--- config.mk ---
export PLATFORM = asap7
export DESIGN_NAME = serial_frame_rx
export DESIGN_NICKNAME = d
export VERILOG_FILES = /design/src/rtl/serial_frame_rx.sv
export SDC_FILE = /design/constraint.sdc
export NUM_CORES = 1
export LEC_CHECK = 0
export BUFFER_PORTS_ARGS = -buffer_cell BUFx3_ASAP7_75t_R
export CAP_MARGIN = 5
export CELL_PAD_IN_SITES_DETAIL_PLACEMENT = 0
export CELL_PAD_IN_SITES_GLOBAL_PLACEMENT = 1
export CORE_ASPECT_RATIO = 1.25
export CORE_MARGIN = 1
export CORE_UTILIZATION = 46
export CORNER = TC
export DETAILED_ROUTE_END_ITERATION = 12
export GPL_ROUTABILITY_DRIVEN = 0
export PLACE_DENSITY_LB_ADDON = 0.1
export SYNTH_ARGS = -nofsm -noshare
export SYNTH_HDL_FRONTEND = slang
export SYNTH_SLANG_ARGS = --single-unit
--- constraint.sdc ---
# times in ps, capacitances in fF
create_clock -name clk -period 340 [get_ports clk]
set_input_delay 51 -clock clk [delete_from_list [all_inputs] [get_ports clk]]
set_output_delay 51 -clock clk [all_outputs]
set_load 2 [all_outputs]
--- src/rtl/serial_frame_rx.sv ---
// Serial frame receiver: start/data/parity/stop framing into an N-bit hold
// register with a VALID/ACK handshake and parity, framing and overrun flags.
module serial_frame_rx #(
  parameter int N         = 8,
  parameter bit PARITY_EN = 1'b1
) (
  input  logic         clk,
  input  logic         RESET,
  input  logic         BIT_EN,
  input  logic         S_IN,
  input  logic         DIR,
  input  logic         ACK,
  output logic [N-1:0] DATA,
  output logic         VALID,
  output logic         PAR_ERR,
  output logic         FRM_ERR,
  output logic         OVERRUN,
  output logic         BUSY
);

  localparam int CW = 5;

  typedef enum logic [1:0] {
    ST_IDLE   = 2'd0,
    ST_DATA   = 2'd1,
    ST_PARITY = 2'd2,
    ST_STOP   = 2'd3
  } state_t;

  state_t         state_r;
  state_t         state_nxt_s;
  logic [CW-1:0]  cnt_r;
  logic [N-1:0]   sr_r;
  logic           dir_r;
  logic           pbit_r;
  logic [N-1:0]   data_r;
  logic           valid_r;
  logic           par_err_r;
  logic           frm_err_r;
  logic           overrun_r;
  logic           busy_r;
  logic           start_s;
  logic           shift_s;
  logic           par_s;
  logic           stop_s;
  logic           last_bit_s;

  // Even parity over data plus parity bit; 1 means the frame is corrupt.
  function automatic logic frame_par_err(input logic [N-1:0] d, input logic p);
    return (^d) ^ p;
  endfunction

  assign last_bit_s = (cnt_r == CW'(N - 1));

  // State register.
  always_ff @(posedge clk) begin
    if (RESET) begin
      state_r <= ST_IDLE;
    end else begin
      state_r <= state_nxt_s;
    end
  end

  // Next-state logic; every transition is gated by the bit strobe.
  always_comb begin
    state_nxt_s = state_r;
    case (state_r)
      ST_IDLE: begin
        if (BIT_EN && !S_IN) state_nxt_s = ST_DATA;
        else                 state_nxt_s = ST_IDLE;
      end
      ST_DATA: begin
        if (BIT_EN && last_bit_s) state_nxt_s = PARITY_EN ? ST_PARITY : ST_STOP;
        else                      state_nxt_s = ST_DATA;
      end
      ST_PARITY: begin
        if (BIT_EN) state_nxt_s = ST_STOP;
        else        state_nxt_s = ST_PARITY;
      end
      ST_STOP: begin
        if (BIT_EN) state_nxt_s = ST_IDLE;
        else        state_nxt_s = ST_STOP;
      end
      default: state_nxt_s = ST_IDLE;
    endcase
  end

  // Per-state datapath strobes.
  always_comb begin
    start_s = 1'b0;
    shift_s = 1'b0;
    par_s   = 1'b0;
    stop_s  = 1'b0;
    case (state_r)
      ST_IDLE:   start_s = BIT_EN && !S_IN;
      ST_DATA:   shift_s = BIT_EN;
      ST_PARITY: par_s   = BIT_EN;
      ST_STOP:   stop_s  = BIT_EN;
      default:   start_s = 1'b0;
    endcase
  end

  // Shift register, bit counter and latched direction for the current frame.
  always_ff @(posedge clk) begin
    if (RESET) begin
      sr_r   <= '0;
      cnt_r  <= '0;
      dir_r  <= 1'b0;
      pbit_r <= 1'b0;
    end else if (start_s) begin
      sr_r   <= '0;
      cnt_r  <= '0;
      dir_r  <= DIR;
      pbit_r <= 1'b0;
    end else if (shift_s) begin
      sr_r  <= dir_r ? {S_IN, sr_r[N-1:1]} : {sr_r[N-2:0], S_IN};
      cnt_r <= cnt_r + CW'(1);
    end else if (par_s) begin
      pbit_r <= S_IN;
    end
  end

  // Hold register and handshake; a completion with ACK counts as a fresh load.
  always_ff @(posedge clk) begin
    if (RESET) begin
      data_r    <= '0;
      valid_r   <= 1'b0;
      par_err_r <= 1'b0;
      frm_err_r <= 1'b0;
      overrun_r <= 1'b0;
      busy_r    <= 1'b0;
    end else begin
      busy_r <= (state_nxt_s != ST_IDLE);
      if (stop_s) begin
        if (!valid_r || ACK) begin
          data_r    <= sr_r;
          par_err_r <= PARITY_EN ? frame_par_err(sr_r, pbit_r) : 1'b0;
          frm_err_r <= !S_IN;
          valid_r   <= 1'b1;
          if (ACK) overrun_r <= 1'b0;
        end else begin
          overrun_r <= 1'b1;
        end
      end else if (ACK) begin
        valid_r   <= 1'b0;
        par_err_r <= 1'b0;
        frm_err_r <= 1'b0;
        overrun_r <= 1'b0;
      end
    end
  end

  assign DATA    = data_r;
  assign VALID   = valid_r;
  assign PAR_ERR = par_err_r;
  assign FRM_ERR = frm_err_r;
  assign OVERRUN = overrun_r;
  assign BUSY    = busy_r;

endmodule
### Yosys cells after proc, flatten, opt, wreduce, memory -nomap -nowiden

Cells that the tools add are included.
W data, S select, Z words.

* $add $sub $neg: 1
* equality and inequality tests: 5
* muxes and demuxes: 20
* bitwise gates (word level): 2
* reduce and logical (&&, ||, !) cells: 13

Operators with widths (count)
* $mux W1: 16
* $mux W8: 1
* $pmux W2 S4: 1
* $reduce_xor A8 Y1: 1
* $reduce_and A2 Y1: 3
* $add A5 B1 Y5 const B: 1
* $eq A5 B3 Y1 const B: 1
* $eq A2 B2 Y1 const B: 2
* $mux W2: 2
* $reduce_bool A2 Y1: 2
* $eq A2 B1 Y1 const B: 1
* $logic_and A1 B1 Y1: 2
* $logic_not A1 Y1: 2
* $logic_not A2 Y1: 1
* $ne A2 B1 Y1 const B: 1
* $reduce_or A2 Y1: 1
* $logic_or A1 B1 Y1: 1
* $not A1 Y1: 1
* $xor A1 B1 Y1: 1

* flip-flop bits (word level): 30
* word-level logic and storage cells: 52

### Depth between registers and ports, before layout

Gate-level depths: netlist of run 1.

* word-level depth: 5
* gate-level depth with buffers: 7
* gate-level depth less buffers: 5

### Worst setup path before layout of run 1

OpenSTA, ideal clock, no wires.

* kind: register -> register
* start point: register state_r[1]
* end point: register cnt_r[2]
* setup time: 14.4 ps
* arrival time: 235.1 ps
* required time: 325.6 ps
* setup slack: 90.5 ps
* stages on the path, launching flop included: 7
* buffers on the path: 1
* period minus slack after synthesis: 249.5 ps
* path through: DFFHQNx1 > INVx4 > OR3x1 > BUFx6f > OR3x1 > XOR2x2 > AND2x4

* word-level cells in the longest chain between the ends: 3

RTL lines
* start: declaration: line 30 `state_t state_r;`
* start signal: assignment: line 60 `state_r <= state_nxt_s;`
* $logic_not A2 Y1: line 94 `case (state_r)`
* $mux W1: line 94
* $reduce_or A2 Y1 (no line)
* end signal: assignment: line 117 `cnt_r <= cnt_r + CW'(1);`
* end: declaration: line 32 `logic [CW-1:0] cnt_r;`

Several ways; a longest one is shown, not always the timed one.
A chain may end at the register's enable or synchronous reset.

### Worst setup path in the final report of run 1

* start point: register state_r[1]
* end point: register cnt_r[4]

The elaborated chain is that of the path after synthesis.

==> results of run 1 <==
cells by family after synthesis:
| group | Yosys count | synth area share |
|---|---|---|
| xor gates and xnor gates | 10 | 0.0754 |
| AOI/OAI and AO/OA | 35 | 0.177 |
| and+or+nand+nor | 58 | 0.251 |
| DFF | 30 | 0.404 |
| buffers and inverters | 33 | 0.0923 |
worst max path at each step:
stage                     slack [ps]        to  cells past startpoint
after detailed placement          88  cnt_r[4]                      5
after floorplan                   90  cnt_r[2]                      6
final                             88  cnt_r[4]                      5
after global routing              82  cnt_r[4]                      5
after global placement            93  cnt_r[4]                      5
after CTS                         90  cnt_r[4]                      5
per-stage QoR:
| step | hold WS (ps) | util | worst slack [ps] | total power, mW |
|---|---|---|---|---|
| 3_5_place_dp | 69.0 | 0.522 | 88.5 | 0.137 |
| 2_1_floorplan | 48.3 | - | 90.5 | 0.134 |
| 6_report | 15.6 | 0.539 | 87.8 | 0.206 |
| 5_1_grt | 13.4 | 0.539 | 82.0 | 0.212 |
| 3_3_place_gp | 69.2 | 0.522 | 92.6 | 0.137 |
| 4_1_cts | 14.2 | 0.539 | 90.2 | 0.208 |
registers in the layout, indices dropped and copies added, names as in the netlist:
register and count:
DATA 8, OVERRUN 1, state_r 2, cnt_r 5, pbit_r 1, dir_r 1
VALID 1, PAR_ERR 1, BUSY 1, FRM_ERR 1, sr_r 8
final cells by class:
cell class                      instances  share of cell area
Multi-Input combinational cell        103               0.438
Sequential cell                        30               0.352
Inverter                               23              0.0428
Tap cell                               56              0.0657
Timing Repair Buffer                   20              0.0703
Clock buffer                            7              0.0311
critical path: cells and delay by family, from the launching register on:
kind,cells,cell delay [ps]
simple gates,3,110
flops,1,78
xor+xnor,1,37
buf+inv,1,17
power by group:
part,switching [mW],internal [mW]
clock network,0.0347,0.0395
registers,0.00420,0.107
logic,0.00990,0.0115
Yosys cell counts (all sizes together), types with 3 or more instances:
master / instances
AND2: 5
XNOR2: 6
XOR2: 4
AND3: 5
DFFHQN: 30
NAND2: 17
AND4: 3
NOR2: 9
OR2: 3
BUF: 10
AO21: 7
OA211: 19
OA21: 5
OAI21: 3
OR3: 12
INV: 23
per-layer routing:
layer | share of wire | routed length [um]
M2 | 0.41 | 141
M7 | 0 | 0
M4 | 0.053 | 18
M3 | 0.50 | 169
M6 | 0 | 0
M5 | 0.032 | 11
cell usage in the layout (no fill, tap or decap), drive strengths merged, types with 4 or more instances in the layout:
master   n
DFFHQN  30
BUF     27
INV     23
OA211   19
NAND2   17
OR3     12
NOR2     9
AO21     7
XNOR2    6
OA21     5
AND3     5
AND2     5
XOR2     4
==> results.txt, run 1 <==
Final setup viols: 0
worst path required time: 379 ps
CTS tree: built
Area Overhead vs Synth: 14.9%
critical path class: flip-flop to flip-flop
dpl cells: 232
drt via density: 5.84
Worst-Skew Late Latency: 49 ps
worst r2r src: state_r[1]
Synth area leader: DFFHQNx1
fin cells: 239
fmax: 3.97 GHz
asr flop ratio synth: 0
diode count: 0
CP peak stage delay: 78 ps
largest net degree at the start of global routing: 19
worst-margin pin slew: 143 ps
sequential cell area: 8.75 um2
Synth Net Count: 172
CP max stage cell: DFFHQNx1
Post-CTS Hold Buffers: 0
M4 usage: 0.0194
CTS clock-pin slew for the worst setup and hold paths: 29 ps
Worst Path Arrival: 291 ps
Max Cap Violations: 0
fin area: 24.9 um2
1st-iter DRT viols: 1
total vias in the final route: 1396
vias in the first global route: 1317
Core Footprint: 46.1 um2
Worst R2R Setup Slack: 88 ps
syn_area_per_cell: 0.130 um2
post-CTS sizing: 0
Cell Pwr Density: 8300 nW/um2
Tcrit/Tclk final: 0.742
Die Y: 9.67 um
total wire length: 341 um
critical path startpoint category: flip-flop
Placed Instance Area: 24.1 um2
initial core utilization: 0.469
gr busiest metal: M2
Hold Path Cell Cnt: 2
part of the Yosys area used for sequential elements: 0.404
count of final hold-check violations: 0
Peak VDD IR: 0.00169 V
TNS Setup: 0 ps
LEAKAGE: 24.0 nW
global-route wire length before repair: 584 um
Layout Nets: 189
Pins Over Slew Limit: 0
CP Capture Type: flip-flop
Post-Synthesis Cells: 166
top cell type's share of synthesized area: 0.404
share of cells above drive strength 1: 0.388
RSZ-0062 raised after global routing: false
total die area: 78.7 um2
Buffers on Ports: 18
YS warnings: 1
ys flop type: DFFHQNx1
cells along the critical path: INVx4, OR3x1, OR5x1, XOR2x2, AND2x2
worst hold path type: input port to flip-flop
Seq cells post-synth: 30
Yosys cell types: 28
grt M3 use: 0.118
DP Wirelength: 255 um
CP max FO: 6
Post-CTS Setup Bufs: 0
clock buffer depth: 2
WL per Instance: 1.43 um
worst hold start: RESET
die width: 8.14 um
status: completed
Root Buffer: BUFx2
Num CTS Buffers: 5
drt drc: 0
Pre-antenna DRT Iters: 2
fill cell count: 272
total clock sinks: 30
gr usage total: 0.0590
min Tclk post-route: 252 ps
row cnt: 28
synth top area cells: DFFHQNx1 (40%), OA211x2 (10%), NAND2x1 (6.9%)
I/O pin count: 19
H-tree levels: 2
M2 Track Usage GR: 0.128
R2R Path End: cnt_r[4]
Overflow after GRT: 0
mapped cell area: 21.7 um2
worst relative slew slack: 0.554
Worst Skew: 3.95 ps
Worst Reg-to-Reg Cells: 5
Hold EP: state_r[0]
Routed Antenna Nets: 0
area of the multi-input gates: 10.9 um2
Critical Path Source: state_r[1]
No activity file was read; power rests on OpenSTA's default activity.
==> run 2: changes to the inputs <==
==> constraint.sdc (replaced) <==
# times in ps, capacitances in fF
create_clock -name clk -period 250 [get_ports clk]
set_input_delay 37.5 -clock clk [delete_from_list [all_inputs] [get_ports clk]]
set_output_delay 37.5 -clock clk [all_outputs]
set_load 2 [all_outputs]
==> results.txt, run 2 (synthesis gave the netlist of run 1 again) <==
cells along the critical path: BUFx3, OR3x1, BUFx3, OR3x1, OA211x2
DP Wirelength: 257 um
CTS tree: built
CP Capture Type: flip-flop
worst hold path type: input port to flip-flop
Layout Nets: 201
total die area: 78.7 um2
Num CTS Buffers: 5
WL per Instance: 1.35 um
gr usage total: 0.0592
initial core utilization: 0.469
smallest hold slack: 2.32 ps
Worst-Skew Late Latency: 50 ps
Root Buffer: BUFx2
share of cells above drive strength 1: 0.429
CP max stage cell: DFFHQNx1
worst r2r src: state_r[1]
RSZ-0062 raised after global routing: false
row cnt: 28
TNS Setup: 0 ps
Worst Reg-to-Reg Cells: 5
diode count: 0
CP max FO: 6
Buffers on Ports: 18
Tcrit/Tclk final: 0.971
status: completed
CP bufs+invs: 2
min Tclk post-route: 243 ps
critical path startpoint category: flip-flop
clock buffer depth: 2
fmax: 4.12 GHz
Pins Over Slew Limit: 0
post-CTS sizing: 0
total clock sinks: 30
Max Cap Violations: 0
LEAKAGE: 26.2 nW
Hold EP: OVERRUN
die width: 8.14 um
Peak VDD IR: 0.00178 V
Placed Instance Area: 25.1 um2
count of final hold-check violations: 0
total wire length: 340 um
Worst Path Arrival: 290 ps
Core Footprint: 46.1 um2
Cell Pwr Density: 10800 nW/um2
R2R Path End: DATA[5]
critical path class: flip-flop to flip-flop
worst path required time: 297 ps
Pre-antenna DRT Iters: 2
H-tree levels: 2
vias in the first global route: 1375
fill cell count: 296
Area Overhead vs Synth: 19.9%
1st-iter DRT viols: 15
drt via density: 5.60
global-route wire length before repair: 587 um
Die Y: 9.67 um
Hold Path Cell Cnt: 3
CTS clock-pin slew for the worst setup and hold paths: 30 ps
CP peak stage delay: 68 ps
worst hold start: ACK
worst-margin pin slew: 68.3 ps
area of the multi-input gates: 10.9 um2
most frequent cells in the layout: DFFHQNx1 (30), BUFx3 (30), INVx1 (21)
Overflow after GRT: 0
Worst R2R Setup Slack: 7 ps
Final setup viols: 0
sequential cell area: 8.75 um2
drt drc: 0
total vias in the final route: 1411
fin area: 26.0 um2
worst relative slew slack: 0.787
cell family with most CP delay: simple AND/OR/NAND/NOR gates
largest net degree at the start of global routing: 19
Routed Antenna Nets: 0
Worst Skew: 3.96 ps
I/O pin count: 19
run 2: metal layers:
layer / routed length (um) / global-route usage
M7: 0 / 0
M6: 0 / 0
M5: 13 / 0.0226
M4: 21 / 0.0215
M3: 159 / 0.117
M2: 146 / 0.128
run 2: through the flow:
step                      cells   util  setup slack (ps)  total power, mW
after detailed placement    243  0.545              10.7            0.189
final                       252  0.563              7.15            0.280
after global routing        252  0.563              2.93            0.287
after floorplan             166      -             0.477            0.182
after global placement      243  0.545              15.7            0.188
after CTS                   252  0.563              7.80            0.282
run 2: final cells by class:
cell class | instances | area share
Clock buffer | 8 | 0.0292
Inverter | 23 | 0.0410
Sequential cell | 30 | 0.337
Tap cell | 56 | 0.0629
Multi-Input combinational cell | 103 | 0.420
Timing Repair Buffer | 32 | 0.110
run 2: where the power goes:
part           leakage (nW)  switching (mW)  internal, mW  total, mW
sequential             6.60         0.00269         0.145      0.148
combinational          18.7          0.0170        0.0179     0.0349
clock                 0.853          0.0491        0.0481     0.0972
total                  26.2          0.0688         0.211      0.280
run 2: what timing repair did:
action	in CTS	in global routing
endpoints found under the setup margin	0	0
hold endpoints to repair	1	0
hold buffers	1	0
setup buffers	0	0
run 2: worst max path at each step:
| stage | start | endpoint | slack, ps | cells after the start |
|---|---|---|---|---|
| 3_3_place_gp | state_r[1] | DATA[5] | 16 | 5 |
| 3_5_place_dp | state_r[1] | cnt_r[4] | 11 | 5 |
| 2_1_floorplan | state_r[1] | cnt_r[2] | 0.5 | 6 |
| 4_1_cts | state_r[1] | DATA[5] | 8 | 5 |
| 5_1_grt | state_r[1] | DATA[5] | 3 | 5 |
| 6_report | state_r[1] | DATA[5] | 7 | 5 |
run 2: worst register-to-register path: cells and delay by family, from the launching register on:
kind / cells / stage delay, ps
AND/OR/NAND/NOR: 2 / 76
flip-flops: 1 / 68
buffers and inverters: 2 / 61
AO/OA/AOI/OAI: 1 / 35
==> run 3: changes to the inputs <==
--- a/config.mk
+++ b/config.mk
@@ -11,11 +11,13 @@
 export CELL_PAD_IN_SITES_GLOBAL_PLACEMENT = 1
 export CORE_ASPECT_RATIO = 1.25
 export CORE_MARGIN = 1
-export CORE_UTILIZATION = 46
+export CORE_UTILIZATION = 39
 export CORNER = TC
+export CTS_CLUSTER_DIAMETER = 15
 export DETAILED_ROUTE_END_ITERATION = 12
 export GPL_ROUTABILITY_DRIVEN = 0
 export PLACE_DENSITY_LB_ADDON = 0.1
+export SETUP_SLACK_MARGIN = 40.0
 export SYNTH_ARGS = -nofsm -noshare
 export SYNTH_HDL_FRONTEND = slang
 export SYNTH_SLANG_ARGS = --single-unit
==> results.txt, run 3 (synthesis gave the netlist of run 1 again) <==
status: completed
Tcrit/Tclk final: 0.913
Area Overhead vs Synth: 28.6%
Core Footprint: 53.4 um2
RSZ-0062 raised after global routing: true
Worst R2R Setup Slack: 22 ps
Final Power: 0.282 mW
drt via density: 5.52
min Tclk post-route: 228 ps
diode count: 0
worst hold start: ACK
sequential share of power: 0.523
part of the power in combinational logic: 0.150
worst path required time: 298 ps
Pins Over Slew Limit: 0
TNS Setup: 0 ps
CP max stage cell: DFFHQNx1
Final setup viols: 0
Worst Path Arrival: 276 ps
global-route wire length before repair: 634 um
Max Cap Violations: 0
Num CTS Buffers: 5
total die area: 89.5 um2
Die Y: 10.3 um
row cnt: 30
total vias in the final route: 1475
Worst-Skew Late Latency: 50 ps
1st-iter DRT viols: 20
Worst Reg-to-Reg Cells: 5
CTS clock-pin slew for the worst setup and hold paths: 29 ps
fmax: 4.38 GHz
fin cells: 267
total wire length: 369 um
Buffers on Ports: 18
Peak VDD IR: 0.00262 V
initial core utilization: 0.406
total clock sinks: 30
Pre-antenna DRT Iters: 2
count of final hold-check violations: 0
H-tree levels: 2
CP bufs+invs: 2
worst relative slew slack: 0.788
sw frac: 0.257
Root Buffer: BUFx2
critical path class: flip-flop to flip-flop
critical path startpoint category: flip-flop
cell family with most CP delay: simple AND/OR/NAND/NOR gates
final core utilization: 0.522
Layout Nets: 212
share of cells above drive strength 1: 0.502
gr usage total: 0.0547
smallest hold slack: 4.35 ps
dpl cells: 249
Clock Power Share: 0.327
CP peak stage delay: 67 ps
CP Capture Type: flip-flop
P_sw: 0.0723 mW
Routed Antenna Nets: 0
CP max FO: 6
I/O pin count: 19
R2R Path End: DATA[4]
cells along the critical path: BUFx3, OR3x2, BUFx6f, OR3x1, OA211x2
worst hold path type: input port to flip-flop
most frequent cells in the layout: BUFx3 (36), DFFHQNx1 (30), INVx1 (21)
LEAKAGE: 29.6 nW
worst r2r src: state_r[1]
commonest non-fill, non-tap cell in the layout: BUFx3
clock buffer depth: 2
die width: 8.66 um
Cell Pwr Density: 10100 nW/um2
Overflow after GRT: 0
Hold Path Cell Cnt: 3
worst-margin pin slew: 68.0 ps
Hold EP: OVERRUN
drt drc: 0
Int Pwr: 0.209 mW
Worst Skew: 3.79 ps
CTS tree: built
largest net degree at the start of global routing: 17
DP Wirelength: 258 um
WL per Instance: 1.38 um
vias in the first global route: 1425
run 3: timing repair:
action                     CTS  global route
hold endpoints to repair     1             0
setup endpoints to repair   25            26
hold buffers                 1             0
setup buffers                6             0
resized for setup           10             6
pin swaps                   11             6
cloned                       3             0
run 3: worst min-delay path: stages:
cell	delay [ps]
BUFx3	14
OR3x1	15
INVx1	6
run 3: per-stage QoR:
step                setup slack (ps)  instance area, um2
floorplan                       3.20                21.7
global placement                14.0                25.4
detailed placement              11.2                25.4
CTS                             21.0                27.5
global route                    18.6                27.8
finish                          21.8                27.8
run 3: final cells by class:
class | count | area [um2]
Tap cell | 60 | 1.75
Sequential cell | 30 | 8.75
Multi-Input combinational cell | 104 | 11.5
Timing Repair Buffer | 42 | 4.02
Fill cell | 284 | 25.5
Inverter | 23 | 1.06
Clock buffer | 8 | 0.714
run 3: power by group through the flow:
stage	Combinational (mW)	Clock [mW]	Sequential (mW)
after floorplan	0.0280	0	0.154
after global placement	0.0354	0	0.154
after detailed placement	0.0354	0	0.154
after CTS	0.0412	0.0933	0.147
after global routing	0.0444	0.0981	0.147
final	0.0424	0.0920	0.147
run 3: worst max path at each step:
stage | from | endpoint | cells after the start
CTS | state_r[1] | DATA[4] | 5
detailed placement | state_r[1] | DATA[4] | 5
global placement | state_r[1] | DATA[5] | 5
global route | state_r[1] | DATA[4] | 5
floorplan | state_r[1] | cnt_r[2] | 6
finish | state_r[1] | DATA[4] | 5
run 3: layer usage:
metal | track usage | vias up | routed length (um)
M5 | 0.0205 | 0 | 12
M1 | - | 627 | -
M6 | 0 | 0 | 0
M2 | 0.119 | 785 | 152
M7 | 0 | - | 0
M4 | 0.0201 | 16 | 19
M3 | 0.107 | 47 | 184
